The PDK used here is ASAP7 with modified .lib files: the timing, capacitance and power values were changed, while the .lef, .gds and wire RC files are unchanged. All results below are for the modified .lib, and differ from what the original PDK gives.

## src/rtl/md_unit_if.sv

```systemverilog
// Handshake/data bundle between the E stage and the multiply/divide unit.
//   start : E-stage MD op valid this cycle (one-cycle pulse)
//   op    : 0 MULT, 1 MULTU, 2 DIV, 3 DIVU, 4 MTHI, 5 MTLO, 6-7 no-op
//   a, b  : rs / rt operands (forwarded)
//   busy  : arithmetic op in flight
//   hi/lo : architectural HI/LO registers
interface md_unit_if;
  logic        start;
  logic [2:0]  op;
  logic [31:0] a;
  logic [31:0] b;
  logic        busy;
  logic [31:0] hi;
  logic [31:0] lo;

  // Pipeline side drives operands and samples status/results.
  modport master (output start, op, a, b, input busy, hi, lo);
  // Unit side.
  modport slave (input start, op, a, b, output busy, hi, lo);
endinterface

```

## src/rtl/md_unit.sv

```systemverilog
// Multi-cycle multiply/divide unit holding the HI/LO register pair.
// Ports:
//   clk : rising-edge clock
//   rst : asynchronous active-high reset
//   md  : md_unit_if.slave (start/op/a/b in, busy/hi/lo out, all outputs registered)
// An accepted MULT/MULTU/DIV/DIVU holds busy high for exactly MUL_CYCLES or
// DIV_CYCLES cycles; HI/LO update on the edge where busy falls. MTHI/MTLO write
// in one cycle without raising busy. Starts while busy are dropped.
module md_unit #(
  parameter int unsigned MUL_CYCLES = 5,
  parameter int unsigned DIV_CYCLES = 10
) (
  input logic      clk,
  input logic      rst,
  md_unit_if.slave md
);

  localparam int unsigned MaxCycles = (MUL_CYCLES > DIV_CYCLES) ? MUL_CYCLES : DIV_CYCLES;
  localparam int unsigned CntW      = $clog2(MaxCycles + 1);

  typedef enum logic {StIdle, StRun} state_e;

  state_e            state_q, state_d;
  logic [CntW-1:0]   cnt_q, cnt_d;
  logic [1:0]        op_q, op_d;
  logic [31:0]       a_q, a_d;
  logic [31:0]       b_q, b_d;
  logic [31:0]       hi_q, hi_d;
  logic [31:0]       lo_q, lo_d;
  logic              busy_q, busy_d;

  // Arithmetic on the latched operands. Signed ops go through magnitudes so
  // the 0x80000000 / -1 case wraps naturally and no signed divide is needed.
  logic        is_signed, is_div;
  logic        a_neg, b_neg;
  logic [31:0] a_mag, b_mag;
  logic [63:0] prod_mag, prod;
  logic [31:0] quo_mag, rem_mag, quo, rem;

  always_comb begin
    is_signed = ~op_q[0];
    is_div    = op_q[1];
    a_neg     = is_signed & a_q[31];
    b_neg     = is_signed & b_q[31];
    a_mag     = a_neg ? (32'd0 - a_q) : a_q;
    b_mag     = b_neg ? (32'd0 - b_q) : b_q;
    prod_mag  = {32'd0, a_mag} * {32'd0, b_mag};
    prod      = (a_neg ^ b_neg) ? (64'd0 - prod_mag) : prod_mag;
    // Guarded so a zero divisor never feeds the divider; result unused then.
    if (b_mag == 32'd0) begin
      quo_mag = 32'd0;
      rem_mag = 32'd0;
    end else begin
      quo_mag = a_mag / b_mag;
      rem_mag = a_mag % b_mag;
    end
    quo = (a_neg ^ b_neg) ? (32'd0 - quo_mag) : quo_mag;
    // Remainder follows the sign of the dividend.
    rem = a_neg ? (32'd0 - rem_mag) : rem_mag;
  end

  always_comb begin
    state_d = state_q;
    cnt_d   = cnt_q;
    op_d    = op_q;
    a_d     = a_q;
    b_d     = b_q;
    hi_d    = hi_q;
    lo_d    = lo_q;
    busy_d  = busy_q;
    unique case (state_q)
      StIdle: begin
        if (md.start) begin
          if (!md.op[2]) begin
            state_d = StRun;
            op_d    = md.op[1:0];
            a_d     = md.a;
            b_d     = md.b;
            cnt_d   = md.op[1] ? CntW'(DIV_CYCLES) : CntW'(MUL_CYCLES);
            busy_d  = 1'b1;
          end else if (md.op == 3'd4) begin
            hi_d = md.a;
          end else if (md.op == 3'd5) begin
            lo_d = md.a;
          end
        end
      end
      StRun: begin
        // Incoming starts are ignored here; the op in flight always completes.
        cnt_d = cnt_q - CntW'(1);
        if (cnt_q == CntW'(1)) begin
          state_d = StIdle;
          busy_d  = 1'b0;
          if (is_div) begin
            if (b_q != 32'd0) begin
              hi_d = rem;
              lo_d = quo;
            end
          end else begin
            hi_d = prod[63:32];
            lo_d = prod[31:0];
          end
        end
      end
      default: begin
        state_d = StIdle;
        busy_d  = 1'b0;
      end
    endcase
  end

  always_ff @(posedge clk or posedge rst) begin
    if (rst) begin
      state_q <= StIdle;
      cnt_q   <= '0;
      op_q    <= '0;
      a_q     <= '0;
      b_q     <= '0;
      hi_q    <= '0;
      lo_q    <= '0;
      busy_q  <= 1'b0;
    end else begin
      state_q <= state_d;
      cnt_q   <= cnt_d;
      op_q    <= op_d;
      a_q     <= a_d;
      b_q     <= b_d;
      hi_q    <= hi_d;
      lo_q    <= lo_d;
      busy_q  <= busy_d;
    end
  end

  assign md.busy = busy_q;
  assign md.hi   = hi_q;
  assign md.lo   = lo_q;

endmodule

```

## src/flat_wrapper.sv

```systemverilog
// flat-port wrapper written by rule: the top's interface ports become plain ports
module md_unit_flat 
#(
  parameter int unsigned MUL_CYCLES = 5,
  parameter int unsigned DIV_CYCLES = 10
)
  (clk, rst, md_start, md_op, md_a, md_b, md_busy, md_hi, md_lo);
  md_unit_if md_i ();
  input logic clk;
  input logic rst;
  input wire logic [$bits(md_i.start)-1:0] md_start;
  input wire logic [$bits(md_i.op)-1:0] md_op;
  input wire logic [$bits(md_i.a)-1:0] md_a;
  input wire logic [$bits(md_i.b)-1:0] md_b;
  output wire logic [$bits(md_i.busy)-1:0] md_busy;
  output wire logic [$bits(md_i.hi)-1:0] md_hi;
  output wire logic [$bits(md_i.lo)-1:0] md_lo;
  assign md_i.start = md_start;
  assign md_i.op = md_op;
  assign md_i.a = md_a;
  assign md_i.b = md_b;
  assign md_busy = md_i.busy;
  assign md_hi = md_i.hi;
  assign md_lo = md_i.lo;
  md_unit #(.MUL_CYCLES(MUL_CYCLES), .DIV_CYCLES(DIV_CYCLES)) u_core (.clk(clk), .rst(rst), .md(md_i));
endmodule
```

## config.mk

```make
export PLATFORM = asap7
export DESIGN_NAME = md_unit_flat
export DESIGN_NICKNAME = d
export VERILOG_FILES = /design/src/rtl/md_unit_if.sv /design/src/rtl/md_unit.sv /design/src/flat_wrapper.sv
export SDC_FILE = /design/constraint.sdc
export NUM_CORES = 2
export LEC_CHECK = 0
export CAP_MARGIN = 20
export CORE_MARGIN = 1
export CORE_UTILIZATION = 60
export CORNER = TC
export DETAILED_ROUTE_END_ITERATION = 8
export DONT_BUFFER_PORTS = 1
export GPL_TIMING_DRIVEN = 1
export PLACE_DENSITY = 0.82
export SYNTH_ARGS = -nofsm -noshare
export SYNTH_HDL_FRONTEND = slang
export SYNTH_SLANG_ARGS = --single-unit
export TC_NLDM_LIB_FILES = /design/modified/asap7sc7p5t_AO_RVT_TT_nldm_211120.lib /design/modified/asap7sc7p5t_INVBUF_RVT_TT_nldm_220122.lib /design/modified/asap7sc7p5t_OA_RVT_TT_nldm_211120.lib /design/modified/asap7sc7p5t_SIMPLE_RVT_TT_nldm_211120.lib /design/modified/asap7sc7p5t_SEQ_RVT_TT_nldm_220123.lib
export TNS_END_PERCENT = 30
```

## constraint.sdc

```tcl
# times in ps, capacitances in fF
create_clock -name clk -period 13220 [get_ports clk]
set_clock_uncertainty 10 [all_clocks]
set_input_delay 1983 -clock clk [delete_from_list [all_inputs] [get_ports clk]]
set_output_delay 1983 -clock clk [all_outputs]
set_load 0.5 [all_outputs]
```

## asap7_excerpts/config.mk

```make
# Excerpt of asap7/config.mk
# A value set with ?= is a default, which the design's own settings replace.
export DONT_USE_CELLS          = *x1p*_ASAP7* *xp*_ASAP7*
export DONT_USE_CELLS          += SDF* ICG*
export IO_PLACER_H             ?= M4
export IO_PLACER_V             ?= M5
export MIN_ROUTING_LAYER       ?= M2
export MIN_CLK_ROUTING_LAYER   ?= M4
export MAX_ROUTING_LAYER       ?= M7
```

## asap7_excerpts/tech.lef

```lef
# Excerpt of asap7/lef/asap7_tech_1x_201209.lef
LAYER M2
  TYPE ROUTING ;
  DIRECTION HORIZONTAL ;
  WIDTH 0.018 ;
  PITCH 0.045 0.036 ;
END M2
LAYER M3
  TYPE ROUTING ;
  DIRECTION VERTICAL ;
  PITCH 0.036 ;
  WIDTH 0.018 ;
END M3
LAYER M4
  TYPE ROUTING ;
  DIRECTION HORIZONTAL ;
  PITCH 0.048 ;
  WIDTH 0.024 ;
END M4
LAYER M5
  TYPE ROUTING ;
  DIRECTION VERTICAL ;
  PITCH 0.048 ;
  WIDTH 0.024 ;
END M5
LAYER M6
  TYPE ROUTING ;
  DIRECTION HORIZONTAL ;
  PITCH 0.064 ;
  WIDTH 0.032 ;
END M6
LAYER M7
  TYPE ROUTING ;
  DIRECTION VERTICAL ;
  PITCH 0.064 ;
  WIDTH 0.032 ;
  TYPE ROUTING ;
  DIRECTION VERTICAL ;
END M7
# Excerpt of asap7/lef/asap7sc7p5t_28_R_1x_220121a.lef
SITE asap7sc7p5t
  CLASS CORE ;
  SIZE 0.054 BY 0.270 ;
END asap7sc7p5t
```

## asap7_excerpts/setRC.tcl

```tcl
# Excerpt of asap7/setRC.tcl
# kohm/um and fF/um, for estimates until the routed wires are extracted.
set_layer_rc -layer M2 -resistance 4.62311E-02 -capacitance 1.84542E-01
set_layer_rc -layer M3 -resistance 3.63251E-02 -capacitance 1.53955E-01
set_layer_rc -layer M4 -resistance 2.03083E-02 -capacitance 1.89434E-01
set_layer_rc -layer M5 -resistance 1.93005E-02 -capacitance 1.71593E-01
set_layer_rc -layer M6 -resistance 1.18619E-02 -capacitance 1.76146E-01
set_layer_rc -layer M7 -resistance 1.25311E-02 -capacitance 1.47030E-01
set_wire_rc -signal -resistance 3.23151E-02 -capacitance 1.73323E-01
set_wire_rc -clock -resistance 5.13971E-02 -capacitance 1.44549E-01
```

## asap7_excerpts/modified/cells.lib

```liberty
/* modified .lib (not the original values) */
/* Excerpt of the modified library that the flow read. It holds, for a selection of cell families,
   the type with the most total area after synthesis. It also covers part of the worst setup path
   after synthesis. Some of that path's arcs have their delay table, with only the index points near
   the path's slews and loads. Of an arc's conditions, only those that set its delay on the path are
   kept. The other tables are samples, cut to their first index points. Units and nominal
   conditions, the same in each file, are given once. Everything else is left out. */
/* /design/modified/asap7sc7p5t_AO_RVT_TT_nldm_211120.lib (modified) */
library (asap7sc7p5t_AO_RVT_TT_nldm_211120) {
  delay_model : table_lookup;
  capacitive_load_unit (1,ff);
  leakage_power_unit : "1pW";
  time_unit : "1ps";
  voltage_unit : "1V";
  input_threshold_pct_fall : 50;
  input_threshold_pct_rise : 50;
  nom_voltage : 0.7;
  output_threshold_pct_fall : 50;
  output_threshold_pct_rise : 50;
  slew_lower_threshold_pct_fall : 10;
  slew_lower_threshold_pct_rise : 10;
  slew_upper_threshold_pct_fall : 90;
  slew_upper_threshold_pct_rise : 90;
  lu_table_template (delay_template_7x7_x1) {
    variable_1 : input_net_transition;
    variable_2 : total_output_net_capacitance;
  }
  cell (AO21x1_ASAP7_75t_R) {
    area : 0.08748;
    leakage_power () {
      value : 222.039;
    }
    pin (Y) {
      direction : output;
      function : "(A1 * A2) + (B)";
    }
    pin (A1) {
      direction : input;
      capacitance : 0.528224;
      rise_capacitance : 0.528224;
      fall_capacitance : 0.520105;
    }
    pin (A2) {
      direction : input;
      capacitance : 0.541519;
      rise_capacitance : 0.541519;
      fall_capacitance : 0.541129;
    }
    pin (B) {
      direction : input;
      capacitance : 0.5422;
      rise_capacitance : 0.536284;
      fall_capacitance : 0.5422;
    }
  }
  cell (AOI21x1_ASAP7_75t_R) {
    area : 0.11664;
    pin (Y) {
      direction : output;
      function : "(!A1 * !B) + (!A2 * !B)";
      timing () {
        related_pin : "B";
        timing_sense : negative_unate;
        timing_type : combinational;
        when : "(A1 * !A2)";
        cell_rise (delay_template_7x7_x1) {
          index_1 ("20, 40, 80");
          index_2 ("0.36, 0.72, 1.44");
          values ( \
            "20.008, 22.7673, 27.4223", \
            "25.7615, 29.3301, 35.6372", \
            "33.2088, 38.0952, 46.4871" \
          );
        }
      }
    }
    pin (A1) {
      direction : input;
      capacitance : 1.05689;
      rise_capacitance : 1.04389;
      fall_capacitance : 1.05689;
    }
    pin (A2) {
      direction : input;
      capacitance : 0.915125;
      rise_capacitance : 0.915125;
      fall_capacitance : 0.914342;
    }
    pin (B) {
      direction : input;
      capacitance : 1.07765;
      rise_capacitance : 1.07765;
      fall_capacitance : 1.07578;
    }
  }
}
/* /design/modified/asap7sc7p5t_INVBUF_RVT_TT_nldm_220122.lib (modified) */
library (asap7sc7p5t_INVBUF_RVT_TT_nldm_211120) {
  lu_table_template (delay_template_7x7_x1) {
    variable_1 : input_net_transition;
    variable_2 : total_output_net_capacitance;
  }
  cell (BUFx2_ASAP7_75t_R) {
    area : 0.0729;
    leakage_power () {
      value : 141.883;
    }
    pin (Y) {
      direction : output;
      function : "A";
      timing () {
        related_pin : "A";
        timing_sense : positive_unate;
        timing_type : combinational;
        cell_rise (delay_template_7x7_x1) {
          index_1 ("20, 40, 80");
          index_2 ("5.76, 11.52");
          values ( \
            "46.3566, 63.2687", \
            "54.5707, 71.555", \
            "65.5841, 82.6597" \
          );
        }
      }
    }
    pin (A) {
      direction : input;
      capacitance : 0.507565;
      rise_capacitance : 0.507565;
      fall_capacitance : 0.507518;
    }
  }
  cell (INVx1_ASAP7_75t_R) {
    area : 0.04374;
    leakage_power () {
      value : 56.7863;
    }
    pin (Y) {
      direction : output;
      function : "!A";
      timing () {
        related_pin : "A";
        timing_sense : negative_unate;
        timing_type : combinational;
        cell_rise (delay_template_7x7_x1) {
          index_1 ("5, 10, 20");
          index_2 ("0.72, 1.44, 2.88");
          values ( \
            "12.0875, 17.2222, 27.2571", \
            "15.2239, 20.3278, 30.2976", \
            "20.2881, 26.7201, 37.038" \
          );
        }
      }
    }
    pin (A) {
      direction : input;
      capacitance : 0.725316;
      rise_capacitance : 0.725316;
      fall_capacitance : 0.724987;
    }
  }
}
/* /design/modified/asap7sc7p5t_OA_RVT_TT_nldm_211120.lib (modified) */
library (asap7sc7p5t_OA_RVT_TT_nldm_211120) {
  lu_table_template (delay_template_7x7_x1) {
    variable_1 : input_net_transition;
    variable_2 : total_output_net_capacitance;
  }
  cell (OA211x2_ASAP7_75t_R) {
    area : 0.11664;
    pin (Y) {
      direction : output;
      function : "(A1 * B * C) + (A2 * B * C)";
      timing () {
        related_pin : "A2";
        timing_sense : positive_unate;
        timing_type : combinational;
        cell_fall (delay_template_7x7_x1) {
          index_1 ("10, 20, 40");
          index_2 ("1.44, 2.88, 5.76");
          values ( \
            "50.9749, 57.1107, 66.9456", \
            "55.4799, 61.6089, 71.4564", \
            "65.8037, 71.8568, 81.7084" \
          );
        }
      }
    }
    pin (A1) {
      direction : input;
      capacitance : 0.658924;
      rise_capacitance : 0.652216;
      fall_capacitance : 0.658924;
    }
    pin (A2) {
      direction : input;
      capacitance : 0.697826;
      rise_capacitance : 0.697479;
      fall_capacitance : 0.697826;
    }
    pin (B) {
      direction : input;
      capacitance : 0.531646;
      rise_capacitance : 0.531646;
      fall_capacitance : 0.523191;
    }
    pin (C) {
      direction : input;
      capacitance : 0.546013;
      rise_capacitance : 0.546013;
      fall_capacitance : 0.534406;
    }
  }
  cell (OA21x2_ASAP7_75t_R) {
    area : 0.10206;
    leakage_power () {
      value : 298.741;
    }
    pin (Y) {
      direction : output;
      function : "(A1 * B) + (A2 * B)";
    }
    pin (A1) {
      direction : input;
      capacitance : 0.748823;
      rise_capacitance : 0.738646;
      fall_capacitance : 0.748823;
    }
    pin (A2) {
      direction : input;
      capacitance : 0.789603;
      rise_capacitance : 0.788297;
      fall_capacitance : 0.789603;
    }
    pin (B) {
      direction : input;
      capacitance : 0.773083;
      rise_capacitance : 0.773083;
      fall_capacitance : 0.7629;
    }
  }
}
/* /design/modified/asap7sc7p5t_SIMPLE_RVT_TT_nldm_211120.lib (modified) */
library (asap7sc7p5t_SIMPLE_RVT_TT_nldm_211120) {
  lu_table_template (delay_template_7x7_x1) {
    variable_1 : input_net_transition;
    variable_2 : total_output_net_capacitance;
  }
  power_lut_template (power_template_7x7_x1) {
    variable_1 : input_transition_time;
    variable_2 : total_output_net_capacitance;
  }
  cell (AND2x2_ASAP7_75t_R) {
    area : 0.08748;
    leakage_power () {
      value : 230.67;
    }
    pin (Y) {
      direction : output;
      function : "(A * B)";
      timing () {
        related_pin : "A";
        timing_sense : positive_unate;
        timing_type : combinational;
        cell_rise (delay_template_7x7_x1) {
          index_1 ("5, 10");
          index_2 ("1.44, 2.88");
          values ( \
            "28.8438, 34.1625", \
            "30.6417, 35.9444" \
          );
        }
      }
      internal_power () {
        related_pin : "B";
        rise_power (power_template_7x7_x1) {
          index_1 ("5, 10, 20");
          index_2 ("1.44, 2.88, 5.76");
          values ( \
            "0.0963034, 0.100663, 0.105128", \
            "0.0944433, 0.0987553, 0.103322", \
            "0.0910926, 0.0935952, 0.0975777" \
          );
        }
      }
    }
    pin (A) {
      direction : input;
      capacitance : 0.531659;
      rise_capacitance : 0.531659;
      fall_capacitance : 0.517113;
    }
    pin (B) {
      direction : input;
      capacitance : 0.578954;
      rise_capacitance : 0.578627;
      fall_capacitance : 0.578954;
    }
  }
  cell (FAx1_ASAP7_75t_R) {
    area : 0.20412;
    leakage_power () {
      value : 369.209;
    }
    pin (CON) {
      direction : output;
      function : "(!A * !B) + (!A * !CI) + (!B * !CI)";
      timing () {
        related_pin : "A";
        timing_sense : negative_unate;
        timing_type : combinational;
        cell_rise (delay_template_7x7_x1) {
          index_1 ("5, 10");
          index_2 ("0.72, 1.44");
          values ( \
            "36.1385, 46.7396", \
            "39.1487, 49.851" \
          );
        }
      }
      internal_power () {
        related_pin : "CI";
        when : "(!A * B)";
        rise_power (power_template_7x7_x1) {
          index_1 ("5, 10");
          index_2 ("0.72, 1.44");
          values ( \
            "0.120076, 0.120542", \
            "0.119226, 0.119637" \
          );
        }
      }
    }
    pin (SN) {
      direction : output;
      function : "(A * B * !CI) + (A * !B * CI) + (!A * B * CI) + (!A * !B * !CI)";
    }
    pin (A) {
      direction : input;
      capacitance : 1.75388;
      rise_capacitance : 1.75036;
      fall_capacitance : 1.75388;
    }
    pin (B) {
      direction : input;
      capacitance : 1.91684;
      rise_capacitance : 1.91603;
      fall_capacitance : 1.91684;
    }
    pin (CI) {
      direction : input;
      capacitance : 1.43468;
      rise_capacitance : 1.43261;
      fall_capacitance : 1.43468;
    }
  }
  cell (NAND2x1_ASAP7_75t_R) {
    area : 0.08748;
    leakage_power () {
      value : 94.8849;
    }
    pin (Y) {
      direction : output;
      function : "(!A) + (!B)";
      timing () {
        related_pin : "A";
        timing_sense : negative_unate;
        timing_type : combinational;
        cell_rise (delay_template_7x7_x1) {
          index_1 ("5, 10, 20");
          index_2 ("0.72, 1.44");
          values ( \
            "13.2827, 17.0769", \
            "15.4784, 19.3971", \
            "20.1609, 24.0058" \
          );
        }
      }
    }
    pin (A) {
      direction : input;
      capacitance : 1.00999;
      rise_capacitance : 1.00999;
      fall_capacitance : 0.97305;
    }
    pin (B) {
      direction : input;
      capacitance : 1.01014;
      rise_capacitance : 1.00862;
      fall_capacitance : 1.01014;
    }
  }
  cell (NOR2x1_ASAP7_75t_R) {
    area : 0.08748;
    leakage_power () {
      value : 131.3;
    }
    pin (Y) {
      direction : output;
      function : "(!A * !B)";
      timing () {
        related_pin : "A";
        timing_sense : negative_unate;
        timing_type : combinational;
        cell_rise (delay_template_7x7_x1) {
          index_1 ("40, 80");
          index_2 ("2.88, 5.76");
          values ( \
            "53.0607, 75.8629", \
            "66.8679, 93.8132" \
          );
        }
      }
    }
    pin (A) {
      direction : input;
      capacitance : 1.21165;
      rise_capacitance : 1.16613;
      fall_capacitance : 1.21165;
    }
    pin (B) {
      direction : input;
      capacitance : 1.23079;
      rise_capacitance : 1.23079;
      fall_capacitance : 1.2278;
    }
  }
  cell (OR3x1_ASAP7_75t_R) {
    area : 0.08748;
    leakage_power () {
      value : 121.507;
    }
    pin (Y) {
      direction : output;
      function : "(A) + (B) + (C)";
    }
    pin (A) {
      direction : input;
      capacitance : 0.774877;
      rise_capacitance : 0.774877;
      fall_capacitance : 0.77213;
    }
    pin (B) {
      direction : input;
      capacitance : 0.724511;
      rise_capacitance : 0.709683;
      fall_capacitance : 0.724511;
    }
    pin (C) {
      direction : input;
      capacitance : 0.724886;
      rise_capacitance : 0.708675;
      fall_capacitance : 0.724886;
    }
  }
  cell (OR4x2_ASAP7_75t_R) {
    area : 0.11664;
    pin (Y) {
      direction : output;
      function : "(A) + (B) + (C) + (D)";
      timing () {
        related_pin : "B";
        timing_sense : positive_unate;
        timing_type : combinational;
        cell_fall (delay_template_7x7_x1) {
          index_1 ("10, 20, 40, 80");
          index_2 ("1.44, 2.88");
          values ( \
            "72.4516, 80.1745", \
            "75.9682, 83.6915", \
            "83.7233, 91.409", \
            "97.5811, 105.491" \
          );
        }
      }
    }
    pin (A) {
      direction : input;
      capacitance : 0.77847;
      rise_capacitance : 0.77847;
      fall_capacitance : 0.77714;
    }
    pin (B) {
      direction : input;
      capacitance : 0.722566;
      rise_capacitance : 0.707214;
      fall_capacitance : 0.722566;
    }
    pin (C) {
      direction : input;
      capacitance : 0.718304;
      rise_capacitance : 0.703398;
      fall_capacitance : 0.718304;
    }
    pin (D) {
      direction : input;
      capacitance : 0.741117;
      rise_capacitance : 0.725;
      fall_capacitance : 0.741117;
    }
  }
  cell (TIEHIx1_ASAP7_75t_R) {
    area : 0.04374;
    leakage_power () {
      value : 1.26264;
    }
    pin (H) {
      direction : output;
      function : "1";
    }
  }
  cell (XNOR2x2_ASAP7_75t_R) {
    area : 0.16038;
    leakage_power () {
      value : 380.825;
    }
    pin (Y) {
      direction : output;
      function : "(A * B) + (!A * !B)";
      timing () {
        related_pin : "B";
        timing_sense : negative_unate;
        timing_type : combinational;
        when : "!A";
        cell_fall (delay_template_7x7_x1) {
          index_1 ("10, 20");
          index_2 ("1.44, 2.88");
          values ( \
            "69.4455, 76.5055", \
            "74.5645, 81.6719" \
          );
        }
      }
      internal_power () {
        related_pin : "B";
        when : "!A";
        rise_power (power_template_7x7_x1) {
          index_1 ("5, 10, 20");
          index_2 ("1.44, 2.88");
          values ( \
            "0.328093, 0.333344", \
            "0.32544, 0.330474", \
            "0.321534, 0.326568" \
          );
        }
      }
    }
    pin (A) {
      direction : input;
      capacitance : 0.962928;
      rise_capacitance : 0.958709;
      fall_capacitance : 0.962928;
    }
    pin (B) {
      direction : input;
      capacitance : 0.930945;
      rise_capacitance : 0.930945;
      fall_capacitance : 0.827412;
    }
  }
}
/* /design/modified/asap7sc7p5t_SEQ_RVT_TT_nldm_220123.lib (modified) */
library (asap7sc7p5t_SEQ_RVT_TT_nldm_220123) {
  lu_table_template (delay_template_7x7) {
    variable_1 : input_net_transition;
    variable_2 : total_output_net_capacitance;
  }
  cell (DFFASRHQNx1_ASAP7_75t_R) {
    area : 0.37908;
    leakage_power () {
      value : 380.893;
    }
    pin (QN) {
      direction : output;
      function : "IQN";
      timing () {
        related_pin : "CLK";
        timing_sense : non_unate;
        timing_type : rising_edge;
        cell_rise (delay_template_7x7) {
          index_1 ("5, 10, 20");
          index_2 ("0.72, 1.44");
          values ( \
            "67.6975, 74.5438", \
            "69.9741, 76.8182", \
            "74.4033, 81.2702" \
          );
        }
      }
    }
    pin (CLK) {
      direction : input;
      capacitance : 0.578624;
      rise_capacitance : 0.578624;
      fall_capacitance : 0.57637;
    }
    pin (D) {
      direction : input;
      capacitance : 0.702099;
      rise_capacitance : 0.702099;
      fall_capacitance : 0.698444;
    }
    pin (RESETN) {
      direction : input;
      capacitance : 0.924737;
      rise_capacitance : 0.924737;
      fall_capacitance : 0.921655;
    }
    pin (SETN) {
      direction : input;
      capacitance : 1.34931;
      rise_capacitance : 1.34655;
      fall_capacitance : 1.34931;
    }
    ff (IQN,IQNN) {
      clear : "!SETN";
      clocked_on : "CLK";
      next_state : "!D";
      preset : "!RESETN";
    }
  }
}
```

(results with the modified .lib)
# ---- Yosys cells after proc, flatten, opt, wreduce, memory -nomap -nowiden
# Index checks and enable logic that the tools add are counted.
dict set report classes {
  addsub 6
  mul 1
  div_mod_pow 2
  eq_ne 11
  n_mux 34
  bitwise 6
  reduce_logical 7
}
# op count
set op_table {}
lappend op_table {{2-to-1 mux 32 bit} 19}
lappend op_table {{case mux 32 bit (2 select lines)} 2}
lappend op_table {{subtractor 1 x 32 -> 32 bit (first input constant)} 4}
lappend op_table {{multiplier 32 x 32 -> 64 bit} 1}
lappend op_table {{2-to-1 mux 64 bit} 1}
lappend op_table {{subtractor 1 x 64 -> 64 bit (first input constant)} 1}
lappend op_table {{divider 32 x 32 -> 32 bit} 1}
lappend op_table {{logical NOT 32 bit} 1}
lappend op_table {{remainder unit 32 x 32 -> 32 bit} 1}
lappend op_table {{nonzero test 32 bit} 1}
lappend op_table {{2-to-1 mux 4 bit} 3}
lappend op_table {{inequality test 2 bit (second input constant)} 5}
lappend op_table {{case mux 4 bit (2 select lines)} 1}
lappend op_table {{== test 3 bit (second input constant)} 2}
lappend op_table {{2-to-1 mux 1 bit} 6}
lappend op_table {{AND reduction 3 bit} 2}
lappend op_table {{AND reduction 6 bit} 1}
lappend op_table {{AND reduction 5 bit} 1}
lappend op_table {{== test 4 x 1 -> 1 bit (second input constant)} 1}
lappend op_table {{inequality test 2 x 1 -> 1 bit (second input constant)} 2}
lappend op_table {{case mux 1 bit (2 select lines)} 2}
lappend op_table {{subtractor 4 x 1 -> 4 bit (second input constant)} 1}
lappend op_table {{inequality test 3 bit (second input constant)} 1}
lappend op_table {{NOT 1 bit} 3}
lappend op_table {{3 further kinds} 4}
dict set report word_totals {
  reg_bits 136
  input_bits 70
  out_inout_bits 65
  word_cells 75
}

# ---- Depth between registers and ports, before layout
dict set report depth {
  depth_word 11
  ltp_mapped 281
  depth_no_buf 236
}

# ---- Least setup slack after synthesis
# Ideal clock, no wire load.
dict set report synth_path {
  path_type {register to register}
  start {reg u_core.b_q[0]}
  end {reg u_core.hi_q[15] (netlist: u_core.md.hi[15])}
  setup_ps 33.3
  t_arrival_ps 15241.8
  required_ps 13176.7
  path_slack_ps -2065.1
  path_stages_with_launch 265
  n_path_buf 39
  path_cell_list {DFFASRHQNx1 > BUFx6f > BUFx3 > BUFx2 > BUFx4f > BUFx3 > BUFx4f > BUFx4f > BUFx6f > BUFx3 > BUFx2 > BUFx2 > OR2x2 > FAx1 > AND2x2 > OR3x1 > AO31x2 > NOR2x1 > [... 229 more ...] > AOI211x1 > OA31x2 > OA21x2 > OA21x2 > OA21x2 > OA222x2 > OR4x2 > BUFx3 > AO21x1 > XOR2x2 > AOI21x1 > OR5x2 > NOR2x1 > OR2x2 > XNOR2x2 > OA21x2 > OA211x2 > AOI21x1}
}
dict set report synth_between {
  elab_chain_cells 10
}
# element line_no
set synth_lines {}
lappend synth_lines {{start, declared} md_unit.sv:27} ;# logic [31:0] b_q, b_d;
lappend synth_lines {{start signal, assigned} md_unit.sv:118} ;# b_q <= '0;
lappend synth_lines {{start signal, assigned} md_unit.sv:127} ;# b_q <= b_d;
lappend synth_lines {{subtractor 1 x 32 -> 32 bit} md_unit.sv:46} ;# b_mag = b_neg ? (32'd0 - b_q) : b_q;
lappend synth_lines {{2-to-1 mux 32 bit} md_unit.sv:46}
lappend synth_lines {{remainder unit 32 x 32 -> 32 bit / logical NOT 32 bit (equally long branches)} {md_unit.sv:55, md_unit.sv:50}}
lappend synth_lines {{2-to-1 mux 32 bit} md_unit.sv:50} ;# if (b_mag == 32'd0) begin
lappend synth_lines {{subtractor 1 x 32 -> 32 bit} md_unit.sv:59} ;# rem = a_neg ? (32'd0 - rem_mag) : rem_mag;
lappend synth_lines {{2-to-1 mux 32 bit} md_unit.sv:59}
lappend synth_lines {{2-to-1 mux 32 bit} md_unit.sv:95} ;# if (b_q != 32'd0) begin
lappend synth_lines {{2-to-1 mux 32 bit} md_unit.sv:94} ;# if (is_div) begin
lappend synth_lines {{2-to-1 mux 32 bit} md_unit.sv:91} ;# if (cnt_q == CntW'(1)) begin
lappend synth_lines {{case mux 32 bit (2 select lines)} md_unit.sv:71} ;# unique case (state_q)
lappend synth_lines {{end signal, assigned} md_unit.sv:128} ;# hi_q <= hi_d;
lappend synth_lines {{end, declared} md_unit.sv:28} ;# logic [31:0] hi_q, hi_d;
# Parallel ways exist; a longest one is shown, timed or not. The select of a mux whose other input is x is not followed.
# A chain may end at the register's enable or synchronous reset.

# ---- Final worst setup path
dict set report layout_path {
  start {reg u_core.b_q[16]}
  end {reg u_core.hi_q[26] (netlist: u_core.md.hi[26])}
}
# The elaborated chain is that of the path after synthesis.

# ---- Cells and area after synthesis, for the excerpt's cell types
# cell count total_area_um2
set synth_cell_usage {}
lappend synth_cell_usage {XNOR2x2 1444 231.589}
lappend synth_cell_usage {FAx1 876 178.809}
lappend synth_cell_usage {AND2x2 1206 105.501}
lappend synth_cell_usage {NAND2x1 1079 94.391}
lappend synth_cell_usage {INVx1 1699 74.314}
lappend synth_cell_usage {OA21x2 668 68.176}
lappend synth_cell_usage {AO21x1 715 62.548}
lappend synth_cell_usage {DFFASRHQNx1 136 51.555}
lappend synth_cell_usage {BUFx2 511 37.252}
lappend synth_cell_usage {AOI21x1 260 30.326}
lappend synth_cell_usage {OR3x1 342 29.918}
lappend synth_cell_usage {NOR2x1 326 28.518}
lappend synth_cell_usage {OA211x2 210 24.494}
lappend synth_cell_usage {OR4x2 6 0.700}
lappend synth_cell_usage {TIEHIx1 1 0.044}
lappend synth_cell_usage {{types not in the excerpt (51)} 2896 368.072}
lappend synth_cell_usage {{all cells} 12375 1386.208}

# ---- Slew, load and delay along the worst setup path after synthesis
# Ideal clock, no wire load.
dict set report synth_path_start {
  path_type {register to register}
  launch_clk_at_ps 0.0
}
# cell pins edges input_slew_ps fanout load_cap_fF arc_delay_ps
set synth_path_arcs {}
lappend synth_path_arcs {DFFASRHQNx1 {CLK -> QN} {rise -> rise} 0.0 1 1.14 69.4}
lappend synth_path_arcs {BUFx6f {A -> Y} {rise -> rise} 30.8 10 7.61 38.6}
lappend synth_path_arcs {BUFx3 {A -> Y} {rise -> rise} 23.5 10 9.55 48.6}
lappend synth_path_arcs {BUFx2 {A -> Y} {rise -> rise} 47.1 10 9.24 66.8}
lappend synth_path_arcs {BUFx4f {A -> Y} {rise -> rise} 65.3 10 7.83 53.8}
lappend synth_path_arcs {BUFx3 {A -> Y} {rise -> rise} 33.2 10 8.73 50.8}
lappend synth_path_arcs {BUFx4f {A -> Y} {rise -> rise} 44.0 10 6.99 47.0}
lappend synth_path_arcs {BUFx4f {A -> Y} {rise -> rise} 29.7 10 8.54 44.4}
lappend synth_path_arcs {BUFx6f {A -> Y} {rise -> rise} 33.9 10 10.26 42.6}
lappend synth_path_arcs {BUFx3 {A -> Y} {rise -> rise} 29.1 10 7.60 46.9}
lappend synth_path_arcs {BUFx2 {A -> Y} {rise -> rise} 39.1 10 7.82 60.3}
lappend synth_path_arcs {BUFx2 {A -> Y} {rise -> rise} 56.1 10 7.34 63.7}
lappend synth_path_arcs {{[... 241 more ...]} - - - - - -}
lappend synth_path_arcs {OR4x2 {B -> Y} {fall -> fall} 30.8 5 2.82 87.5}
lappend synth_path_arcs {BUFx3 {A -> Y} {fall -> fall} 36.8 10 5.48 48.5}
lappend synth_path_arcs {AO21x1 {A2 -> Y} {fall -> fall} 25.8 1 0.95 39.4}
lappend synth_path_arcs {XOR2x2 {B -> Y} {fall -> rise} 17.7 2 2.15 75.7}
lappend synth_path_arcs {AOI21x1 {A2 -> Y} {rise -> fall} 33.3 2 1.33 23.3}
lappend synth_path_arcs {OR5x2 {C -> Y} {fall -> fall} 41.9 6 5.27 119.0}
lappend synth_path_arcs {NOR2x1 {A -> Y} {fall -> rise} 56.3 4 3.30 62.2}
lappend synth_path_arcs {OR2x2 {B -> Y} {rise -> rise} 75.5 1 0.93 55.8}
lappend synth_path_arcs {XNOR2x2 {B -> Y} {rise -> fall} 18.5 1 0.79 70.6}
lappend synth_path_arcs {OA21x2 {A2 -> Y} {fall -> fall} 19.3 1 0.70 40.7}
lappend synth_path_arcs {OA211x2 {A2 -> Y} {fall -> fall} 14.8 1 1.08 51.6}
lappend synth_path_arcs {AOI21x1 {B -> Y} {fall -> rise} 23.4 1 0.70 23.7}
dict set report synth_capture {
  t_arrival_ps 15241.8
  required_ps 13176.7
  path_slack_ps -2065.1
}

(results with the modified .lib)
==> out/qor.csv <==
stage;metric;value;unit
status;status;finished, violations left;
status;violations;negative setup slack;
layout;layout.nets;15800;
synth;syn_avg_cell_area;0.112;µm²
place;routabilityCongestion;0.702;
floorplan;core;2290;µm²
layout;regArea;51.6;µm²
worst_setup_path;arrival;14637;ps
synth;seq_area_frac_synth;3.72;%
sta;tightest_slew;310;ps
synth;yosysWarnings;1;
synth;synth_cell_types;66;
hold_path;whs_path_depth;1;
global_route;grt_pass1_wl;68100;µm
sta;finalCritPeriodShare;110;%
worst_setup_path;cp_max_fo;8;
floorplan;row_count;177;
synth;yosysTopAreaCell;XNOR2x2;
worst_setup_path;crit_path_frequent_cell;XNOR2x2;
clock_network;numClockSinks;136;
synth;synth_ff_type;DFFASRHQNx1;
floorplan;dieArea;2510;µm²
hold_path;hold_end;u_core.md.hi[9];
place;port_buffers;0;
route;vias;129000;
synth;synth_most_common_cell;INVx1;
synth;netlist_area;1390;µm²
synth;syn-instance-count;12400;
synth;yosysTopAreaCellShare;16.7;%
worst_setup_path;cp_top_family;compound AO/OA/AOI/OAI gates;
worst_setup_path;cp-end-kind;flop;
sta;rsz0062_at_grt;true;
worst_setup_path;r2r_slack;-1325;ps
route;drtPass1Iterations;6;
global_route;grt_max_degree;77;
sta;slew_violations;0;
route;wirelength;47700;µm
floorplan;ioPinCount;135;
worst_setup_path;rr_worst_depth;254;
global_route;track_usage;21.9;%
sta;hold_violations;0;
layout;multi_input_area;1200;µm²
clock_network;cts_tree;built;
clock_network;h-tree-depth;4;
sta;layout_setup_ws;-1325;ps
synth;synth_area_leaders;XNOR2x2, FAx1, AND2x2, NAND2x1, INVx1;
route;drc;0;
layout;n_antenna_cell;0;
worst_setup_path;slowest_delay;113;ps
worst_setup_path;critPathSlowestCell;DFFASRHQNx1;
route;drtIter0Drc;3304;
clock_network;cts_hold_buf;0;
layout;drive_gt1_share;53.9;%
route;vias_per_cell;8.45;
sta;max_freq;0.0688;GHz
floorplan;fp.dieH;50.1;µm
clock_network;path_clk_slew;28;ps
floorplan;fp.dieW;50.1;µm
clock_network;clk_latency;121;ps
global_route;grt_pass1_vias;120000;
worst_setup_path;worstSetupStartpointType;flop;
hold_path;min_from;u_core.md.hi[9];
place;dp_hpwl;37500;µm
flow_run;cap_violations;0;
floorplan;start_util;60.4;%
sta;max-slew-margin-rel;3.02;%
sta;setup_viol;64;
clock_network;clock_path_buffers;2;
synth;synth_commonest_cells;INVx1, XNOR2x2, AND2x2;
global_route;overflow;0;
clock_network;ctsRootBufferMaster;BUFx16f;
hold_path;hold_path.class;reg2reg;
worst_setup_path;timing.rr.start;u_core.b_q[16];
layout;area_delta_synth_final;17.6;%
synth;async_flop_share;100;%
clock_network;cts_buffers;17;
worst_setup_path;path_class;reg2reg;
worst_setup_path;r2r_end;u_core.md.hi[26];
place;post-place-ws;-1175;ps
sta;min_period;14545;ps
synth;synth_seq_cells;136;
worst_setup_path;required;13312;ps
layout;nFillCells;9110;
route;wl_per_cell;3.13;µm
worst_setup_path;path_buf_inv;27;
route;drtAntennaViolNets;0;
flip-flops by register name, indices dropped and copies added, names as in the netlist:
signal and cells:
u_core.a_q 32, u_core.b_q 32, u_core.md.busy 1, u_core.state_q 1, u_core.op_q 2, u_core.md.hi 32, u_core.md.lo 32, u_core.cnt_q 4
worst register-to-register path, delay by kind of cell (launching register included):
kind	cells	stage delay, ps
compound gates	107	5599
xor+xnor	32	2465
fa+ha+maj	17	1154
buf+inv	27	1148
flops	1	113
simple gates	71	4041
layout make-up:
class | count | share of cell area [%]
inverters | 1705 | 4.60
clock buffers | 19 | 0.467
clock inverters | 13 | 0.137
tie cells | 136 | 0.365
multi-input cells | 9800 | 73.8
repair buffers | 3016 | 16.7
flip-flops and latches | 136 | 3.16
well taps | 443 | 0.792
worst max path at each step:
| stage | startpoint | to | slack, ps | cells after the start |
|---|---|---|---|---|
| 2_1_floorplan | u_core.b_q[7] | u_core.md.hi[15] | -1731 | 261 |
| 3_3_place_gp | u_core.b_q[6] | u_core.md.lo[18] | -994 | 254 |
| 3_5_place_dp | u_core.b_q[6] | u_core.md.hi[26] | -1175 | 251 |
| 4_1_cts | u_core.b_q[8] | u_core.md.hi[12] | -986 | 253 |
| 5_1_grt | u_core.b_q[16] | u_core.md.hi[26] | -1482 | 256 |
| 6_report | u_core.b_q[16] | u_core.md.hi[26] | -1325 | 254 |
routing by layer:
layer	vias to the layer above	GRT usage, %	wire length, µm
M1	43300	-	-
M6	45	1.02	421
M5	283	10.2	3830
M4	2745	11.6	10000
M7	-	0.573	179
M2	68300	40.9	10900
M3	14300	44.3	22400
layout by cell type, fill, tap and decap left out, drive strengths merged, types with 68 or more instances in the layout:
| cell | n |
|---|---|
| AND2 | 1210 |
| NOR2 | 333 |
| MAJ | 494 |
| INV | 1714 |
| DFFASRHQN | 136 |
| AO221 | 97 |
| XOR2 | 244 |
| AND4 | 134 |
| OR4 | 91 |
| BUF | 3035 |
| AO21 | 736 |
| OAI21 | 214 |
| XNOR2 | 1454 |
| OA211 | 210 |
| OA21 | 668 |
| OR2 | 289 |
| OA31 | 68 |
| AND3 | 416 |
| FA | 876 |
| NAND2 | 1086 |
| OR3 | 351 |
| AOI21 | 260 |
| TIEHI | 136 |
| NAND3 | 74 |
timing repair:
| action | CTS | global route |
|---|---|---|
| gates cloned | 15 | 2 |
| gates resized for setup | 74 | 45 |
| endpoints found under the hold margin | 0 | 0 |
| setup buffers | 111 | 72 |
| setup endpoints to repair | 64 | 64 |
| pin swaps | 151 | 138 |
per-stage QoR:
step | TNS, ps | hold WS [ps] | instances | utilization, % | instance area [µm²]
global placement | -59663 | 74.5 | 15000 | 69.7 | 1600
floorplan | -102795 | 71.0 | 12500 | - | 1400
finish | -80927 | 74.1 | 15300 | 71.1 | 1630
CTS | -59326 | 75.1 | 15200 | 70.7 | 1620
global route | -90950 | 77.3 | 15300 | 71.1 | 1630
detailed placement | -71137 | 74.7 | 15000 | 69.7 | 1600
cells by family after synthesis:
group	after synthesis	share of synthesized area, %
simple gates	4120	27.4
compound gates	2604	21.8
buf+inv	2446	9.87
xor+xnor	1698	19.7
fa+ha+maj	1370	17.6
flops	136	3.72
other cells	1	0.00316
Power is not shown: default switching activity piles up to over one toggle a cycle in this logic, so the estimate is an artifact.
